**src/rtl/imem_loader_pkg.sv**
```systemverilog
// -----------------------------------------------------------------------------
// imem_loader_pkg
// Constants and types used by the instruction-memory loader and the CPU
// controller.
//   FILL_WORD      : word returned for any address that holds no loaded code.
//                    It encodes "branch-if-equal r0,r0 to self", so a CPU that
//                    runs off the end of the program parks in a tight loop.
//   loader_state_t : loader FSM state encoding.
//   OP_*           : 4-bit major opcodes held in instruction bits [15:12].
// -----------------------------------------------------------------------------
package imem_loader_pkg;

    localparam int WORD_W = 16;

    // Major opcodes in instruction[15:12].
    localparam logic [3:0] OP_ADD  = 4'h0;
    localparam logic [3:0] OP_SUB  = 4'h1;
    localparam logic [3:0] OP_AND  = 4'h2;
    localparam logic [3:0] OP_OR   = 4'h3;
    localparam logic [3:0] OP_LDI  = 4'h4;
    localparam logic [3:0] OP_JMP  = 4'h5;
    localparam logic [3:0] OP_BEQ  = 4'h6;
    localparam logic [3:0] OP_NOP  = 4'hF;

    // BEQ r0,r0 with a zero offset: branches to itself forever.
    localparam logic [WORD_W-1:0] FILL_WORD = {OP_BEQ, 12'h000};

    typedef enum logic [1:0] {
        IDLE    = 2'd0,
        LOAD_LO = 2'd1,
        LOAD_HI = 2'd2,
        RUN     = 2'd3
    } loader_state_t;

    // True when a word is the parking instruction.
    function automatic logic is_fill(input logic [WORD_W-1:0] word);
        return word == FILL_WORD;
    endfunction

endpackage

```
**src/rtl/imem_loader_ram.sv**
```systemverilog
// -----------------------------------------------------------------------------
// imem_ram
// DEPTH x 16 instruction storage: synchronous single-port write, asynchronous
// read. Contents are never cleared; the loader decides which words are
// visible to the CPU.
// Ports:
//   clk   : write clock
//   we    : write enable
//   waddr : write address
//   wdata : write data
//   raddr : read address (combinational read)
//   rdata : read data
// -----------------------------------------------------------------------------
module imem_ram
    import imem_loader_pkg::*;
#(
    parameter int DEPTH = 64
) (
    input  logic                       clk,
    input  logic                       we,
    input  logic [$clog2(DEPTH)-1:0]   waddr,
    input  logic [WORD_W-1:0]          wdata,
    input  logic [$clog2(DEPTH)-1:0]   raddr,
    output logic [WORD_W-1:0]          rdata
);

    logic [WORD_W-1:0] mem [DEPTH];

    always_ff @(posedge clk) begin
        if (we) begin
            mem[waddr] <= wdata;
        end
    end

    assign rdata = mem[raddr];

endmodule

```
**src/rtl/imem_loader.sv**
```systemverilog
// -----------------------------------------------------------------------------
// imem_loader
// Receives a program as a little-endian byte stream, assembles 16-bit words
// into imem_ram and then releases the CPU controller to run from it.
// Ports:
//   clk, rst    : clock, asynchronous active-high reset
//   load_start  : pulse, starts a new load (wins over everything else)
//   load_end    : pulse, ends the load and releases the CPU
//   rx_data     : program byte, low byte of each word first
//   rx_valid    : rx_data valid
//   rx_ready    : loader accepts rx_data this cycle
//   pc          : CPU instruction word address
//   instruction : mem[pc] when running and pc is inside the program, else FILL_WORD
//   cpu_rst     : registered CPU reset, low only while running
//   word_count  : words written since load_start, saturating at DEPTH
//   overflow    : sticky, a word arrived while memory was full
// -----------------------------------------------------------------------------
module imem_loader
    import imem_loader_pkg::*;
#(
    parameter int DEPTH = 64
) (
    input  logic                     clk,
    input  logic                     rst,
    input  logic                     load_start,
    input  logic                     load_end,
    input  logic [7:0]               rx_data,
    input  logic                     rx_valid,
    output logic                     rx_ready,
    input  logic [15:0]              pc,
    output logic [15:0]              instruction,
    output logic                     cpu_rst,
    output logic [$clog2(DEPTH):0]   word_count,
    output logic                     overflow
);

    localparam int AW = $clog2(DEPTH);
    localparam int CW = AW + 1;
    localparam logic [CW-1:0] FULL_COUNT = CW'(DEPTH);

    loader_state_t   state_reg, state_next;
    logic [7:0]      low_byte_reg, low_byte_next;
    logic [CW-1:0]   word_count_reg, word_count_next;
    logic            overflow_reg, overflow_next;
    logic            cpu_rst_reg, cpu_rst_next;

    logic            loading;
    logic            xfer;
    logic            mem_we;
    logic [AW-1:0]   mem_waddr;
    logic [15:0]     mem_wdata;
    logic [15:0]     mem_rdata;
    logic [15:0]     word_count_ext;
    logic            pc_visible;

    // A byte is never taken in a cycle that carries a control pulse, so a
    // pulse cannot race a half-finished word.
    assign loading  = (state_reg == LOAD_LO) || (state_reg == LOAD_HI);
    assign rx_ready = loading && !load_end && !load_start;
    assign xfer     = rx_valid && rx_ready;

    always_comb begin
        state_next      = state_reg;
        low_byte_next   = low_byte_reg;
        word_count_next = word_count_reg;
        overflow_next   = overflow_reg;
        mem_we          = 1'b0;
        mem_waddr       = word_count_reg[AW-1:0];
        mem_wdata       = {rx_data, low_byte_reg};

        if (load_start) begin
            state_next      = LOAD_LO;
            low_byte_next   = '0;
            word_count_next = '0;
            overflow_next   = 1'b0;
        end else begin
            case (state_reg)
                IDLE: begin
                    // load_end alone does nothing until a load has begun.
                end
                LOAD_LO: begin
                    if (load_end) begin
                        state_next = RUN;
                    end else if (xfer) begin
                        low_byte_next = rx_data;
                        state_next    = LOAD_HI;
                    end
                end
                LOAD_HI: begin
                    if (load_end) begin
                        // The held low byte is simply abandoned.
                        state_next    = RUN;
                        low_byte_next = '0;
                    end else if (xfer) begin
                        state_next = LOAD_LO;
                        if (word_count_reg == FULL_COUNT) begin
                            overflow_next = 1'b1;
                        end else begin
                            mem_we          = 1'b1;
                            word_count_next = word_count_reg + CW'(1);
                        end
                    end
                end
                RUN: begin
                    // Only load_start (handled above) or rst leave RUN.
                end
                default: begin
                    state_next = IDLE;
                end
            endcase
        end

        // Release the CPU only once the FSM has already sat in RUN for an
        // edge, and re-assert it on the same edge that leaves RUN.
        cpu_rst_next = !((state_reg == RUN) && (state_next == RUN));
    end

    always_ff @(posedge clk or posedge rst) begin
        if (rst) begin
            state_reg      <= IDLE;
            low_byte_reg   <= '0;
            word_count_reg <= '0;
            overflow_reg   <= 1'b0;
            cpu_rst_reg    <= 1'b1;
        end else begin
            state_reg      <= state_next;
            low_byte_reg   <= low_byte_next;
            word_count_reg <= word_count_next;
            overflow_reg   <= overflow_next;
            cpu_rst_reg    <= cpu_rst_next;
        end
    end

    imem_ram #(
        .DEPTH (DEPTH)
    ) u_ram (
        .clk   (clk),
        .we    (mem_we),
        .waddr (mem_waddr),
        .wdata (mem_wdata),
        .raddr (pc[AW-1:0]),
        .rdata (mem_rdata)
    );

    // The full 16-bit pc is compared, so addresses past DEPTH cannot alias
    // back onto low memory through the truncated RAM address.
    assign word_count_ext = {{(16-CW){1'b0}}, word_count_reg};
    assign pc_visible     = (state_reg == RUN) && (pc < word_count_ext);
    assign instruction    = pc_visible ? mem_rdata : FILL_WORD;

    assign cpu_rst    = cpu_rst_reg;
    assign word_count = word_count_reg;
    assign overflow   = overflow_reg;

endmodule

```
**config.mk**
```make
export PLATFORM = asap7
export DESIGN_NAME = imem_loader
export DESIGN_NICKNAME = d
export VERILOG_FILES = /design/src/rtl/imem_loader_pkg.sv /design/src/rtl/imem_loader_ram.sv /design/src/rtl/imem_loader.sv
export SDC_FILE = /design/constraint.sdc
export NUM_CORES = 1
export LEC_CHECK = 0
export ABC_CLOCK_PERIOD_IN_PS = 430
export BUFFER_PORTS_ARGS = -buffer_cell BUFx2_ASAP7_75t_R
export CAP_MARGIN = 20
export CELL_PAD_IN_SITES_DETAIL_PLACEMENT = 0
export CELL_PAD_IN_SITES_GLOBAL_PLACEMENT = 1
export CORE_UTILIZATION = 46
export CORNER = TC
export CTS_CLUSTER_SIZE = 25
export DETAILED_ROUTE_END_ITERATION = 10
export PLACE_DENSITY_LB_ADDON = 0.1
export SLEW_MARGIN = 15
export SYNTH_ARGS = -nofsm -noshare
export SYNTH_HDL_FRONTEND = slang
export SYNTH_SLANG_ARGS = --single-unit
```
**constraint.sdc**
```tcl
# times in ps, capacitances in fF
create_clock -name clk -period 430 [get_ports clk]
set_input_delay 86 -clock clk [delete_from_list [all_inputs] [get_ports clk]]
set_output_delay 86 -clock clk [all_outputs]
set_load 2 [all_outputs]
```
Yosys cells after proc, flatten, opt, wreduce, memory -nomap -nowiden. Memories as Yosys holds them, arrays and structs flattened. Index checks and enable logic that the tools add are counted.

Input port bits: 29. Register bits: 19. Memory bits (writable): 1024. Logic and storage cells: 63. ROM bits: 0. Bits in latches: 0. Memories kept: 1.

Shift-type cells: 0. Equal/unequal tests: 10. Multipliers: 0. Div/mod/pow operators: 0. $lt $le $gt $ge: 1. Muxes and demuxes: 29. $add $sub $neg: 1. Bitwise operators: 0. Reduce and logical (&&, ||, !) cells: 16.

Memory list: u_ram.mem (depth 64, width 16, rd ports 1, clocked after Yosys merged registers in 0, wr ports 1, line imem_loader_ram.sv:27) `logic [WORD_W-1:0] mem [DEPTH];`.

Operators with widths (number): 7-bit two-way mux (5); 8-bit two-way mux (4); 16-bit by 7-bit < comparator with 1-bit output (1); 16-bit two-way mux (1); 8-bit case mux with 2 select lines (1); 1-bit two-way mux (12); 4-bit AND reduction (3); 2-bit two-way mux (5); 3-bit != test, second input constant (3); 7-bit by 1-bit adder with 7-bit output, second input constant (1); 7-bit == test, second input constant (1); 2-bit == test, second input constant (3); 2-bit nonzero test (3); 1-bit logical AND (5); 2-bit != test, second input constant (2); 2-bit case mux with 2 select lines (1); 1-bit zero test (3); 3-bit nonzero test (1); 2-bit by 1-bit == test with 1-bit output, second input constant (1); 1-bit logical OR (1).

Depth between registers and ports, before layout. Gate-level depths: netlist of the first run.

Word-level depth: 12. Gate-level depth with buffers: 11.

Modules after synthesis. A second synthesis of the first run with hierarchy kept.

Cell total of the unflattened synthesis: 5490. Area total of the unflattened synthesis: 694.460 µm².

Modules (own cells, without submodules): imem_ram (instances 1, seq. area each 298.598 µm², area an instance 674.777 µm², cells each 5334); imem_loader (instances 1, seq. area each 7.203 µm², area an instance 19.683 µm², cells each 156).

Worst setup path before layout of the first run. Ideal clock, no wire load.

Kind: input-to-output. From: input pc[0]. To: output instruction[11]. Slack: -7.4 ps. Cell stages on the path: 10. Path buffers: 5. Arrival time: 351.4 ps. Path through: BUFx3 > BUFx3 > BUFx2 > BUFx2 > BUFx2 > OA211x2 > OA211x2 > AOI211x1 > AOI21x1 > AO22x1.

Cells in the longest elaborated chain, start to end: 3. Elaborated cells on any way between the ends: 4. Classes of those cells: order compare (1); mux (1); reduce/logical (1); memory (1).

RTL lines: start, declared (line imem_loader.sv:30) `input logic [15:0] pc,`; 16-bit by 7-bit < comparator with 1-bit output (line imem_loader.sv:148) `assign pc_visible = (state_reg == RUN) && (pc < word_count_ext);`; 1-bit logical AND (line imem_loader.sv:148); 16-bit two-way mux (*) (line imem_loader.sv:149) `assign instruction = pc_visible ? mem_rdata : FILL_WORD;`; end, declared (line imem_loader.sv:31) `output logic [15:0] instruction,`.

Every way passes the cells marked *; elsewhere a longest branch is shown, timed or not.

Worst setup path after layout of the first run.
From: register state_reg[0]. To: output instruction[12].

Cells in the longest elaborated chain, start to end: 3.

RTL lines: start, declared (line imem_loader.sv:41) `loader_state_t state_reg, state_next;`; start signal, assigned (line imem_loader.sv:126) `state_reg <= state_next;`; 2-bit == test (line imem_loader.sv:148); 1-bit logical AND (line imem_loader.sv:148); 16-bit two-way mux (line imem_loader.sv:149).

Every way passes these cells.

==> impl_results.md, run 1 <==
* Setup repair after global routing missed its margin: yes
* WP data arrival at 454 ps
* Routability cong. at 0.598
* First-pass GRT wire length at 28.2 mm
* Final wirelength at 20.1 mm
* WP data required at 344 ps
* Worst slew pin tran at 215 ps
* Global Route M2 Usage at 35.0%
* Worst Setup End Kind: primary output
* DP Wirelength at 14.2 mm
* Fin nets at 5632
* Largest register FFs at 1024
* Fraction of layout cells with a size suffix above 1 at 34.0%
* Largest net degree at the start of global routing at 65
* Final setup violation count at 16
* Worst relative slew slack at 32.9%
* Crit-path max FO at 8
* H-tree depth at 2
* Via/cell ratio at 8.44
* Busiest grt layer: M2
* CTS tree: done
* WL/cell at 3.35 µm
* Final Critical Period at 540 ps
* Post-layout util at 49.5%
* Pre-CTS WS at -106 ps
* Status: complete, but fails checks
* DRC viols at 0
* Top delay family on crit path: simple AND/OR/NAND/NOR gates
* Endpoints failing hold at 0
* Commonest register cell after synthesis: DFFHQNx1
* Failing checks: setup timing
* Leakage Power at 787 nW
* Die width at 41.4 µm
* Startpoint Class: flip-flop
* Post-Syn Area at 715 µm²
* Max Slew Vio Count at 0
* Vias in the first global route at 41900
* Initial Utilization at 46.4%
* DRT iter0 DRCs at 1198
* Gr usage total at 13.6%
* Max clock buf depth at 3
* Die area at 1720 µm²
* Post-Syn Area per Cell at 0.128 µm²
* Hold Path Class: input pin to flip-flop
* Worst-skew pair later-pin latency at 115 ps
* Via count at 50700
* Worst vdd rail ir drop at 3680 µV
* Cell Area, Placed at 733 µm²
* M3 Resource Use GR at 27.3%
* PortBufs at 54
* CTS buffer count at 59
* Kind of critical path: flip-flop to primary output
* CTS Sinks at 1043
* F_max at 1850 MHz
* Routed Antenna Nets at 0
* WP buf/inv at 3
* Synth Register Bits at 1043
* Hold WS at 18.9 ps
* Final period util at 126%
* Pwr dens at 7630 nW/µm²
* Most used cell, CP: BUFx6f
* Worst path max stage delay at 61 ps
* Number of diodes at 0
* Final cell count without fillers at 6014
* Yosys warnings at 1
* Core area at 1540 µm²
* CTS Root Cell: BUFx8
* Clock transition at path regs at 18 ps
* Multi-input logic area at 356 µm²
* Routing usage on M4 at 2.59%
* Num ports at 55
* Clock skew at 14.2 ps
* Cell taking the most area after synthesis: DFFHQNx1
* Layout overhead on the synthesized area at 6.69%
* Sequential element share of the synthesized area at 42.8%
* Sequential cell area at 306 µm²
* Post-synth ARST share at 1.82%
* Synth Instances at 5585
* Final Cell Area at 763 µm²
* Final setup margin at -110 ps
* FILL cells at 7910
* Top post-synthesis cells by area: DFFHQNx1 42%, AO21x1 10%, NAND2x1 8.2%
* Synth top area share at 41.8%
* Row cnt at 145
* CP cell instances: OR4x1 -> AO21x1 -> OR5x1 -> AOI221x1 -> BUFx6f -> AND2x4 -> BUFx6f -> AO22x2 -> BUFx6f
* Placed cells at 5893
* Die height at 41.4 µm
* Slowest CP cell: DFFASRHQNx1
* DR pass1 iterations at 6
* Grt total ovfl at 0
* Max Cap Viol at 0
* Netlist cell types at 42
## cell usage after synthesis, types with 58 or more instances
cell type,n
NOR2x1,452
DFFHQNx1,1024
INVx1,279
OR2x2,58
AO221x1,71
OR3x1,154
OA21x2,545
AND2x2,416
AO21x1,857
NAND2x1,673
AND3x1,59
BUFx2,445
OA211x2,260
## per-stage QoR
step | setup TNS [ps] | total power [mW]
2_1_floorplan | 0 | 3.45
3_3_place_gp | -1195 | 3.59
3_5_place_dp | -1201 | 3.59
4_1_cts | -1701 | 5.83
5_1_grt | -1810 | 5.93
6_report | -1568 | 5.82
## routing by layer
metal	routed length, µm	up-vias
M1	-	18700
M2	8650	29300
M7	0	-
M3	9560	2566
M5	267	0
M6	0	0
M4	1670	192
## worst paths after layout
path	start	to	slack (ps)	depth (start not counted)
worst max-delay path	state_reg[0]$_DFF_PP0_	instruction[12]	-110	9
worst max register to register	word_count[1]$_DFFE_PP0P_	u_ram.mem[16][8]$_DFFE_PP_	20	10
max in group asynchronous	rst	cpu_rst$_DFF_PP1_	326	2
min in group asynchronous	rst	low_byte_reg[1]$_DFFE_PP0P_	19	2
worst min register to register	u_ram.mem[14][6]$_DFFE_PP_	u_ram.mem[14][6]$_DFFE_PP_	53	1
worst min-delay path	rx_data[6]	u_ram.mem[33][14]$_DFFE_PP_	19	3
## placed cells by master, fill, tap and decap left out, types with 46 or more instances in the layout
master	Yosys	routed
DFFHQNx1	1024	1024
AO21x1	857	857
NAND2x1	673	671
OA21x2	545	545
NOR2x1	452	452
AND2x2	416	414
INVx1	279	267
OA211x2	260	260
BUFx3	46	257
BUFx6f	10	157
OR3x1	154	154
AO221x1	71	71
OR2x2	58	58
AND3x1	59	56
BUFx16f	0	56
AO22x1	55	49
BUFx2	445	46
## area by class of cell
type / instances / area share [%]
inverters: 282 / 1.65
well taps: 363 / 1.39
clock inverters: 17 / 0.277
multi-input cells: 3737 / 46.7
flip-flops and latches: 1043 / 40.1
clock buffers: 92 / 3.26
repair buffers: 461 / 6.55
tie cells: 19 / 0.109
## where the power goes
group / switching [mW] / internal, mW / total (mW)
Combinational: 0.304 / 0.249 / 0.553
Sequential: 0.0398 / 2.91 / 2.95
Clock: 1.08 / 1.23 / 2.32
Total: 1.43 / 4.39 / 5.82
## timing repair
item,4_1_cts,5_1_grt
cloned,0,1
endpoints found under the setup margin,16,16
hold buffers,3,0
endpoints found under the hold margin,7,0
pin swaps,18,11
gates resized for setup,31,13
setup buffers,4,4
## cells by family after synthesis
family	Yosys count	share of synthesized area [%]
simple gates	1873	23.2
compound gates	1859	26.4
flops	1043	42.8
buf+inv	805	7.54
xor+xnor	4	0.0897
other cells	1	0.00612
## worst register-to-register path, stage delays in order (launching register included)
cell and delay (ps):
DFFASRHQNx1 67, BUFx3 26, BUFx3 27, NAND2x1 15, OR3x1 35, NAND2x1 46, NOR2x2 50, AND2x2 58
BUFx6f 34, NOR2x1 15, AO21x1 16
Power figures use the tool's default switching activity.
==> run 2, diff against run 1 <==
- SKIP_CTS_REPAIR_TIMING: unset -> 1
==> run 2 against run 1 <==
  * The flow still finishes with violations (setup timing)
  * Via count hardly changed
  * First-iteration DRC count is 4.8% higher
  * Power hardly changed
  * Wire length hardly changed
  * Critical endpoint is now instruction[10]
  * Largest cell class unchanged
==> impl_results.md, run 2 (same netlist as run 1, synthesis figures left out) <==
* Fin nets at 5629 (was 5632)
* Largest register FFs at 1024 (unchanged)
* Status: complete, but fails checks (unchanged)
* Max Cap Viol at 0 (unchanged)
* H-tree depth at 2 (unchanged)
* Clock power frac at 39.9% (about the same)
* M2 Wirelength at 8.63 mm (was 8.65 mm)
* Final setup violation count at 16 (unchanged)
* Hold Crit Start: rx_data[4] (was rx_data[6])
* Clock transition at path regs at 21 ps (was 18 ps)
* Routed Antenna Nets at 0 (unchanged)
* M4 Wirelength at 1.65 mm (was 1.67 mm)
* DR pass1 iterations at 5 (was 6)
* CP cell instances: OR4x1 -> AO21x1 -> OR5x1 -> AOI221x1 -> BUFx3 -> AND2x4 -> AO32x1 -> BUFx3 (was OR4x1 -> AO21x1 -> OR5x1 -> AOI221x1 -> BUFx6f -> AND2x4 -> BUFx6f -> AO22x2 -> BUFx6f)
* DRC viols at 0 (unchanged)
* DP Wirelength at 14.2 mm (unchanged)
* Die area at 1720 µm² (unchanged)
* Largest net degree at the start of global routing at 65 (unchanged)
* Final wirelength at 20.1 mm (about the same)
* Core area at 1540 µm² (unchanged)
* Number of diodes at 0 (unchanged)
* Num ports at 55 (unchanged)
* Vias in the first global route at 41800 (was 41900)
* Crit-path max FO at 8 (unchanged)
* Worst vdd rail ir drop at 3670 µV (was 3680 µV)
* Grt total ovfl at 0 (unchanged)
* Final setup margin at -113 ps (was -110 ps)
* PortBufs at 54 (unchanged)
* DRT iter0 DRCs at 1255 (was 1198)
* Sw Ratio at 24.5% (about the same)
* Endpoints failing hold at 0 (unchanged)
* Max clock buf depth at 3 (unchanged)
* F_max at 1840 MHz (was 1850 MHz)
* Clock skew at 13.6 ps (was 14.2 ps)
* Worst path max stage delay at 61 ps (about the same)
* WP data required at 344 ps (about the same)
* Initial Utilization at 46.4% (unchanged)
* WP data arrival at 457 ps (was 454 ps)
* Most used cell, CP: BUFx3 (was BUFx6f)
* Die height at 41.4 µm (unchanged)
* Fraction of layout cells with a size suffix above 1 at 34.0% (about the same)
* Failing checks: setup timing (unchanged)
* Int Power at 4.39 mW (about the same)
* R2r worst-path depth at 10 (unchanged)
* Worst Setup End Kind: primary output (unchanged)
* Most frequent cells in the layout: 1024 x DFFHQNx1, 857 x AO21x1, 671 x NAND2x1 (unchanged)
* Max Slew Vio Count at 0 (unchanged)
* Reg-to-Reg Start: state_reg[0]$_DFF_PP0_ (was word_count[1]$_DFFE_PP0P_)
* Routability cong. at 0.598 (unchanged)
* Comb pwr share at 9.5% (about the same)
* Via/cell ratio at 8.44 (about the same)
* Row cnt at 145 (unchanged)
* Final period util at 126% (about the same)
* CTS tree: done (unchanged)
* CTS Root Cell: BUFx8 (unchanged)
* Final Critical Period at 543 ps (was 540 ps)
* FILL cells at 7918 (was 7910)
* First-pass GRT wire length at 28.2 mm (about the same)
* Gr usage total at 13.6% (about the same)
* Startpoint Class: flip-flop (unchanged)
* Layout overhead on the synthesized area at 6.65% (was 6.69%)
* Via count at 50700 (about the same)
* Most common cell after layout, fill and taps aside: DFFHQNx1 (unchanged)
* WL/cell at 3.35 µm (about the same)
* Seq pwr share at 50.6% (about the same)
* CTS Sinks at 1043 (unchanged)
* Hold Path Class: input pin to flip-flop (unchanged)
* Worst relative slew slack at 32.2% (was 32.9%)
* Kind of critical path: flip-flop to primary output (unchanged)
* Net Switching at 1.43 mW (about the same)
* Wire length on M3 at 9.57 mm (was 9.56 mm)
* Cell depth of the worst hold path at 2 (was 3)
* Worst slew pin tran at 217 ps (was 215 ps)
* Critical path startpoint: state_reg[0]$_DFF_PP0_ (unchanged)
* Pwr dens at 7630 nW/µm² (about the same)
* Pre-CTS WS at -106 ps (unchanged)
* Setup repair after global routing missed its margin: yes (unchanged)
* Die width at 41.4 µm (unchanged)
* Slowest CP cell: DFFASRHQNx1 (unchanged)
* CTS buffer count at 59 (unchanged)
* Worst-skew pair later-pin latency at 114 ps (was 115 ps)
* Leakage Power at 786 nW (was 787 nW)
* Pwr Total at 5.82 mW (about the same)
run 2: cell types whose count changed in the layout (fill, tap and decap cells not counted), sizes merged:
cell  previous run  this run
BUF            553       550
run 2: worst paths after layout:
| path | slack, ps | end |
|---|---|---|
| worst max-delay path | -113 | instruction[10] |
| worst min-delay path | 9 | u_ram.mem[57][12]$_DFFE_PP_ |
| worst max register to register | 23 | u_ram.mem[45][15]$_DFFE_PP_ |
| worst min register to register | 53 | u_ram.mem[14][6]$_DFFE_PP_ |
| max in group asynchronous | 325 | cpu_rst$_DFF_PP1_ |
| min in group asynchronous | 19 | low_byte_reg[1]$_DFFE_PP0P_ |
run 2: power groups by stage:
stage	registers (mW)	logic, mW	clock network [mW]
after global routing	2.94	0.574	2.41
final	2.95	0.553	2.32
after floorplan	3.04	0.407	0
after detailed placement	3.04	0.548	0
after global placement	3.04	0.548	0
after CTS	2.95	0.550	2.33
run 2: cell type report:
type                            instances  area, µm²  area share, %
Clock buffer                           92       24.8           3.26
Clock inverter                         17       2.11          0.277
Inverter                              282       12.6           1.65
Multi-Input combinational cell       3737        356           46.7
Sequential cell                      1043        306           40.1
Tap cell                              363       10.6           1.39
Tie cell                               19      0.831          0.109
Timing Repair Buffer                  458       49.7           6.52
run 2: worst max-delay path: cells and delay by family (launching register included):
kind	cells	cell delay (ps)
simple gates	3	125
compound gates	3	91
flops	1	61
buf+inv	2	56
run 2: through the flow:
stage	instances	utilization, %	hold slack, ps	cell area, µm²	setup TNS (ps)
2_1_floorplan	5603	-	50.7	716	0
3_3_place_gp	5893	47.6	53.3	733	-1195
3_5_place_dp	5893	47.6	52.8	733	-1201
4_1_cts	6002	49.3	-17.9	760	-1959
5_1_grt	6011	49.5	2.06	762	-1851
6_report	6011	49.5	9.37	762	-1618
run 2: layer usage:
metal,share of wire (%),track usage [%],vias to the layer above
M3,48,27.3,2638
M5,1.4,1.42,2
M2,43,35.0,29200
M4,8.2,2.66,224
M6,0,0,0
M7,0,0,-
M1,-,-,18700
==> run 3, diff against run 2 <==
- CORE_UTILIZATION: 46 -> 30
- HOLD_SLACK_MARGIN: unset -> 12.0
==> run 3 against run 2 <==
  * The run still ends with setup timing unresolved
  * Clock power grew 28%
  * Cell count grew 3.0%
  * Flip-flop and latch count stayed put
  * Worst hold slack gained 19 ps
  * Global-route usage is 3.1 points lower
  * Final area grew 3.1%
  * Power grew 12%
  * Critical path depth rose by 4
  * Sequential share of layout area shrank 1.2 points
  * Fmax rose by 3.9%
  * Sequential power about the same
==> impl_results.md, run 3 (same netlist as run 1, synthesis figures left out) <==
* Status: complete, but fails checks (unchanged)
* Failing checks: setup timing (unchanged)
* Max clock buf depth at 3 (unchanged)
* Clock transition at path regs at 22 ps (was 21 ps)
* M3 Resource Use GR at 21.2% (was 27.3%)
* Gr usage total at 10.5% (was 13.6%)
* Num ports at 55 (unchanged)
* CTS Sinks at 1043 (unchanged)
* CTS buffer count at 66 (was 59)
* WL/cell at 3.81 µm (was 3.35 µm)
* Worst Setup End Kind: primary output (unchanged)
* Grt total ovfl at 0 (unchanged)
* First-pass GRT wire length at 31.8 mm (was 28.2 mm)
* Worst vdd rail ir drop at 6480 µV (was 3670 µV)
* Die area at 2580 µm² (was 1720 µm²)
* Net Switching at 1.49 mW (was 1.43 mW)
* CTS tree: done (unchanged)
* Worst relative slew slack at 36.7% (was 32.2%)
* Number of diodes at 0 (unchanged)
* F_max at 1910 MHz (was 1840 MHz)
* CTS Root Cell: BUFx16f (was BUFx8)
* H-tree depth at 3 (was 2)
* Slowest CP cell: AO33x2 (was DFFASRHQNx1)
* Fraction of layout cells with a size suffix above 1 at 35.2% (was 34.0%)
* DRT iter0 DRCs at 1159 (was 1255)
* Final period util at 121% (was 126%)
* Largest net degree at the start of global routing at 56 (was 65)
* Initial Utilization at 30.2% (was 46.4%)
* Pwr dens at 8280 nW/µm² (was 7630 nW/µm²)
* Worst slew pin tran at 203 ps (was 217 ps)
* Startpoint Class: input pin (was flip-flop)
* Routing usage on M4 at 1.68% (was 2.66%)
* Clock skew at 9.84 ps (was 13.6 ps)
* Die width at 50.8 µm (was 41.4 µm)
* Vias in the first global route at 42900 (was 41800)
* Sw Ratio at 22.8% (was 24.5%)
* DP Wirelength at 16.6 mm (was 14.2 mm)
* FILL cells at 11000 (was 7918)
* R2r setup slk at 22 ps (was 23 ps)
* Final wirelength at 23.6 mm (was 20.1 mm)
* Routability cong. at 0.575 (was 0.598)
* Most frequent cells in the layout: 1024 x DFFHQNx1, 857 x AO21x1, 671 x NAND2x1 (unchanged)
* Int Power at 5.02 mW (was 4.39 mW)
* Max Slew Vio Count at 0 (unchanged)
* Hold Path Class: input pin to asynchronous set/reset pin (was input pin to flip-flop)
* Busiest grt layer: M2 (unchanged)
* Reg-to-Reg Start: word_count[4]$_DFFE_PP0P_ (was state_reg[0]$_DFF_PP0_)
* Endpoints failing hold at 0 (unchanged)
* WP data required at 344 ps (about the same)
* Largest register FFs at 1024 (unchanged)
* Worst path max stage delay at 48 ps (was 61 ps)
* Most common cell after layout, fill and taps aside: DFFHQNx1 (unchanged)
* Core area at 2370 µm² (was 1540 µm²)
* R2r worst-path depth at 9 (was 10)
* FF-to-FF End: u_ram.mem[22][9]$_DFFE_PP_ (was u_ram.mem[45][15]$_DFFE_PP_)
* Max Cap Viol at 0 (unchanged)
* Top delay family on crit path: buffers and inverters (was simple AND/OR/NAND/NOR gates)
* Layout overhead on the synthesized area at 9.94% (was 6.65%)
* Crit. path cell count at 12 (was 8)
* Crit-path max FO at 20 (was 8)
* Worst-skew pair later-pin latency at 97 ps (was 114 ps)
* DRC viols at 0 (unchanged)
* WP buf/inv at 7 (was 2)
* Seq pwr share at 45.4% (was 50.6%)
* CP cell instances: BUFx16f -> BUFx12f -> INVx11 -> BUFx6f -> BUFx12f -> BUFx6f -> OA211x2 -> OR3x1 -> AO33x2 -> OR3x1 -> AND3x4 -> BUFx3 (was OR4x1 -> AO21x1 -> OR5x1 -> AOI221x1 -> BUFx3 -> AND2x4 -> AO32x1 -> BUFx3)
* Fin nets at 5720 (was 5629)
* Routed Antenna Nets at 0 (unchanged)
* Global Route M2 Usage at 26.9% (was 35.0%)
* DR pass1 iterations at 4 (was 5)
* Final setup margin at -92.2 ps (was -113 ps)
* Comb pwr share at 9.2% (was 9.5%)
* Leakage Power at 820 nW (was 786 nW)
* Row cnt at 180 (was 145)
* Die height at 50.8 µm (was 41.4 µm)
* Post-layout util at 33.2% (was 49.5%)
* WP data arrival at 436 ps (was 457 ps)
* PortBufs at 54 (unchanged)
* Sequential cell area at 306 µm² (unchanged)
* Final setup violation count at 16 (unchanged)
* Final cell count without fillers at 6191 (was 6011)
* Cell Area, Placed at 742 µm² (was 733 µm²)
* Clock power frac at 45.4% (was 39.9%)
* Setup repair after global routing missed its margin: yes (unchanged)
* Final Critical Period at 522 ps (was 543 ps)
* Via/cell ratio at 8.28 (was 8.44)
* Kind of critical path: input pin to primary output (was flip-flop to primary output)
* Multi-input logic area at 356 µm² (about the same)
* Placed cells at 6049 (was 5893)
* Via count at 51300 (was 50700)
* Final Cell Area at 786 µm² (was 762 µm²)
[run 3: cell count changes in the layout (fill, tap and decap cells not counted), sizes merged]
| cell | before | now |
|---|---|---|
| BUF | 550 | 650 |
| INV | 297 | 290 |
| CKINVDC | 2 | 0 |
| AND2 | 417 | 418 |
[run 3: worst max-delay path by stage]
| stage | start | endpoint | slack, ps |
|---|---|---|---|
| after floorplan | pc[0] | instruction[0] | 0.5 |
| after global placement | pc[0] | instruction[12] | -107 |
| after detailed placement | pc[0] | instruction[12] | -107 |
| after CTS | state_reg[1]$_DFF_PP0_ | instruction[8] | -128 |
| after global routing | pc[0] | instruction[14] | -94 |
| final | pc[0] | instruction[5] | -92 |
[run 3: layout make-up]
type	instances	share of cell area [%]
multi-input combinational	3738	45.4
sequential	1043	38.9
timing repair buffer	541	7.71
clock buffer	109	4.54
tap	451	1.67
inverter	282	1.62
tie	19	0.106
clock inverter	8	0.0965
[run 3: worst reg2reg max path, stage by stage, from the launching register on]
cell and delay, ps:
DFFASRHQNx1 77, BUFx6f 33, INVx1 36, AND3x1 52, INVx1 59, BUFx3 45, NOR2x1 15, BUFx6f 24
AND2x2 34, AO21x1 15
[run 3: power groups by stage]
stage          Combinational [mW]  Clock [mW]  Sequential (mW)
3_5_place_dp                0.582           0             3.05
4_1_cts                     0.583        2.99             2.96
6_report                    0.597        2.96             2.96
2_1_floorplan               0.407           0             3.04
5_1_grt                     0.623        3.08             2.95
3_3_place_gp                0.583           0             3.05
[run 3: through the flow]
stage,hold slack (ps),setup slack [ps],power (mW),setup TNS [ps]
finish,28.4,-92.2,6.51,-1317
global route,16.3,-94.2,6.66,-1442
CTS,8.30,-128,6.54,-1835
detailed placement,53.4,-107,3.63,-1578
global placement,53.1,-107,3.63,-1586
floorplan,50.7,0.496,3.45,0
[run 3: per-layer routing]
layer | wire length (µm) | vias to the layer above | share of wire, %
M7 | 0 | - | 0
M6 | 0 | 0 | 0
M5 | 313 | 0 | 1.3
M4 | 1150 | 193 | 4.9
M3 | 11300 | 1947 | 48
M2 | 10900 | 30300 | 46
M1 | - | 18900 | -
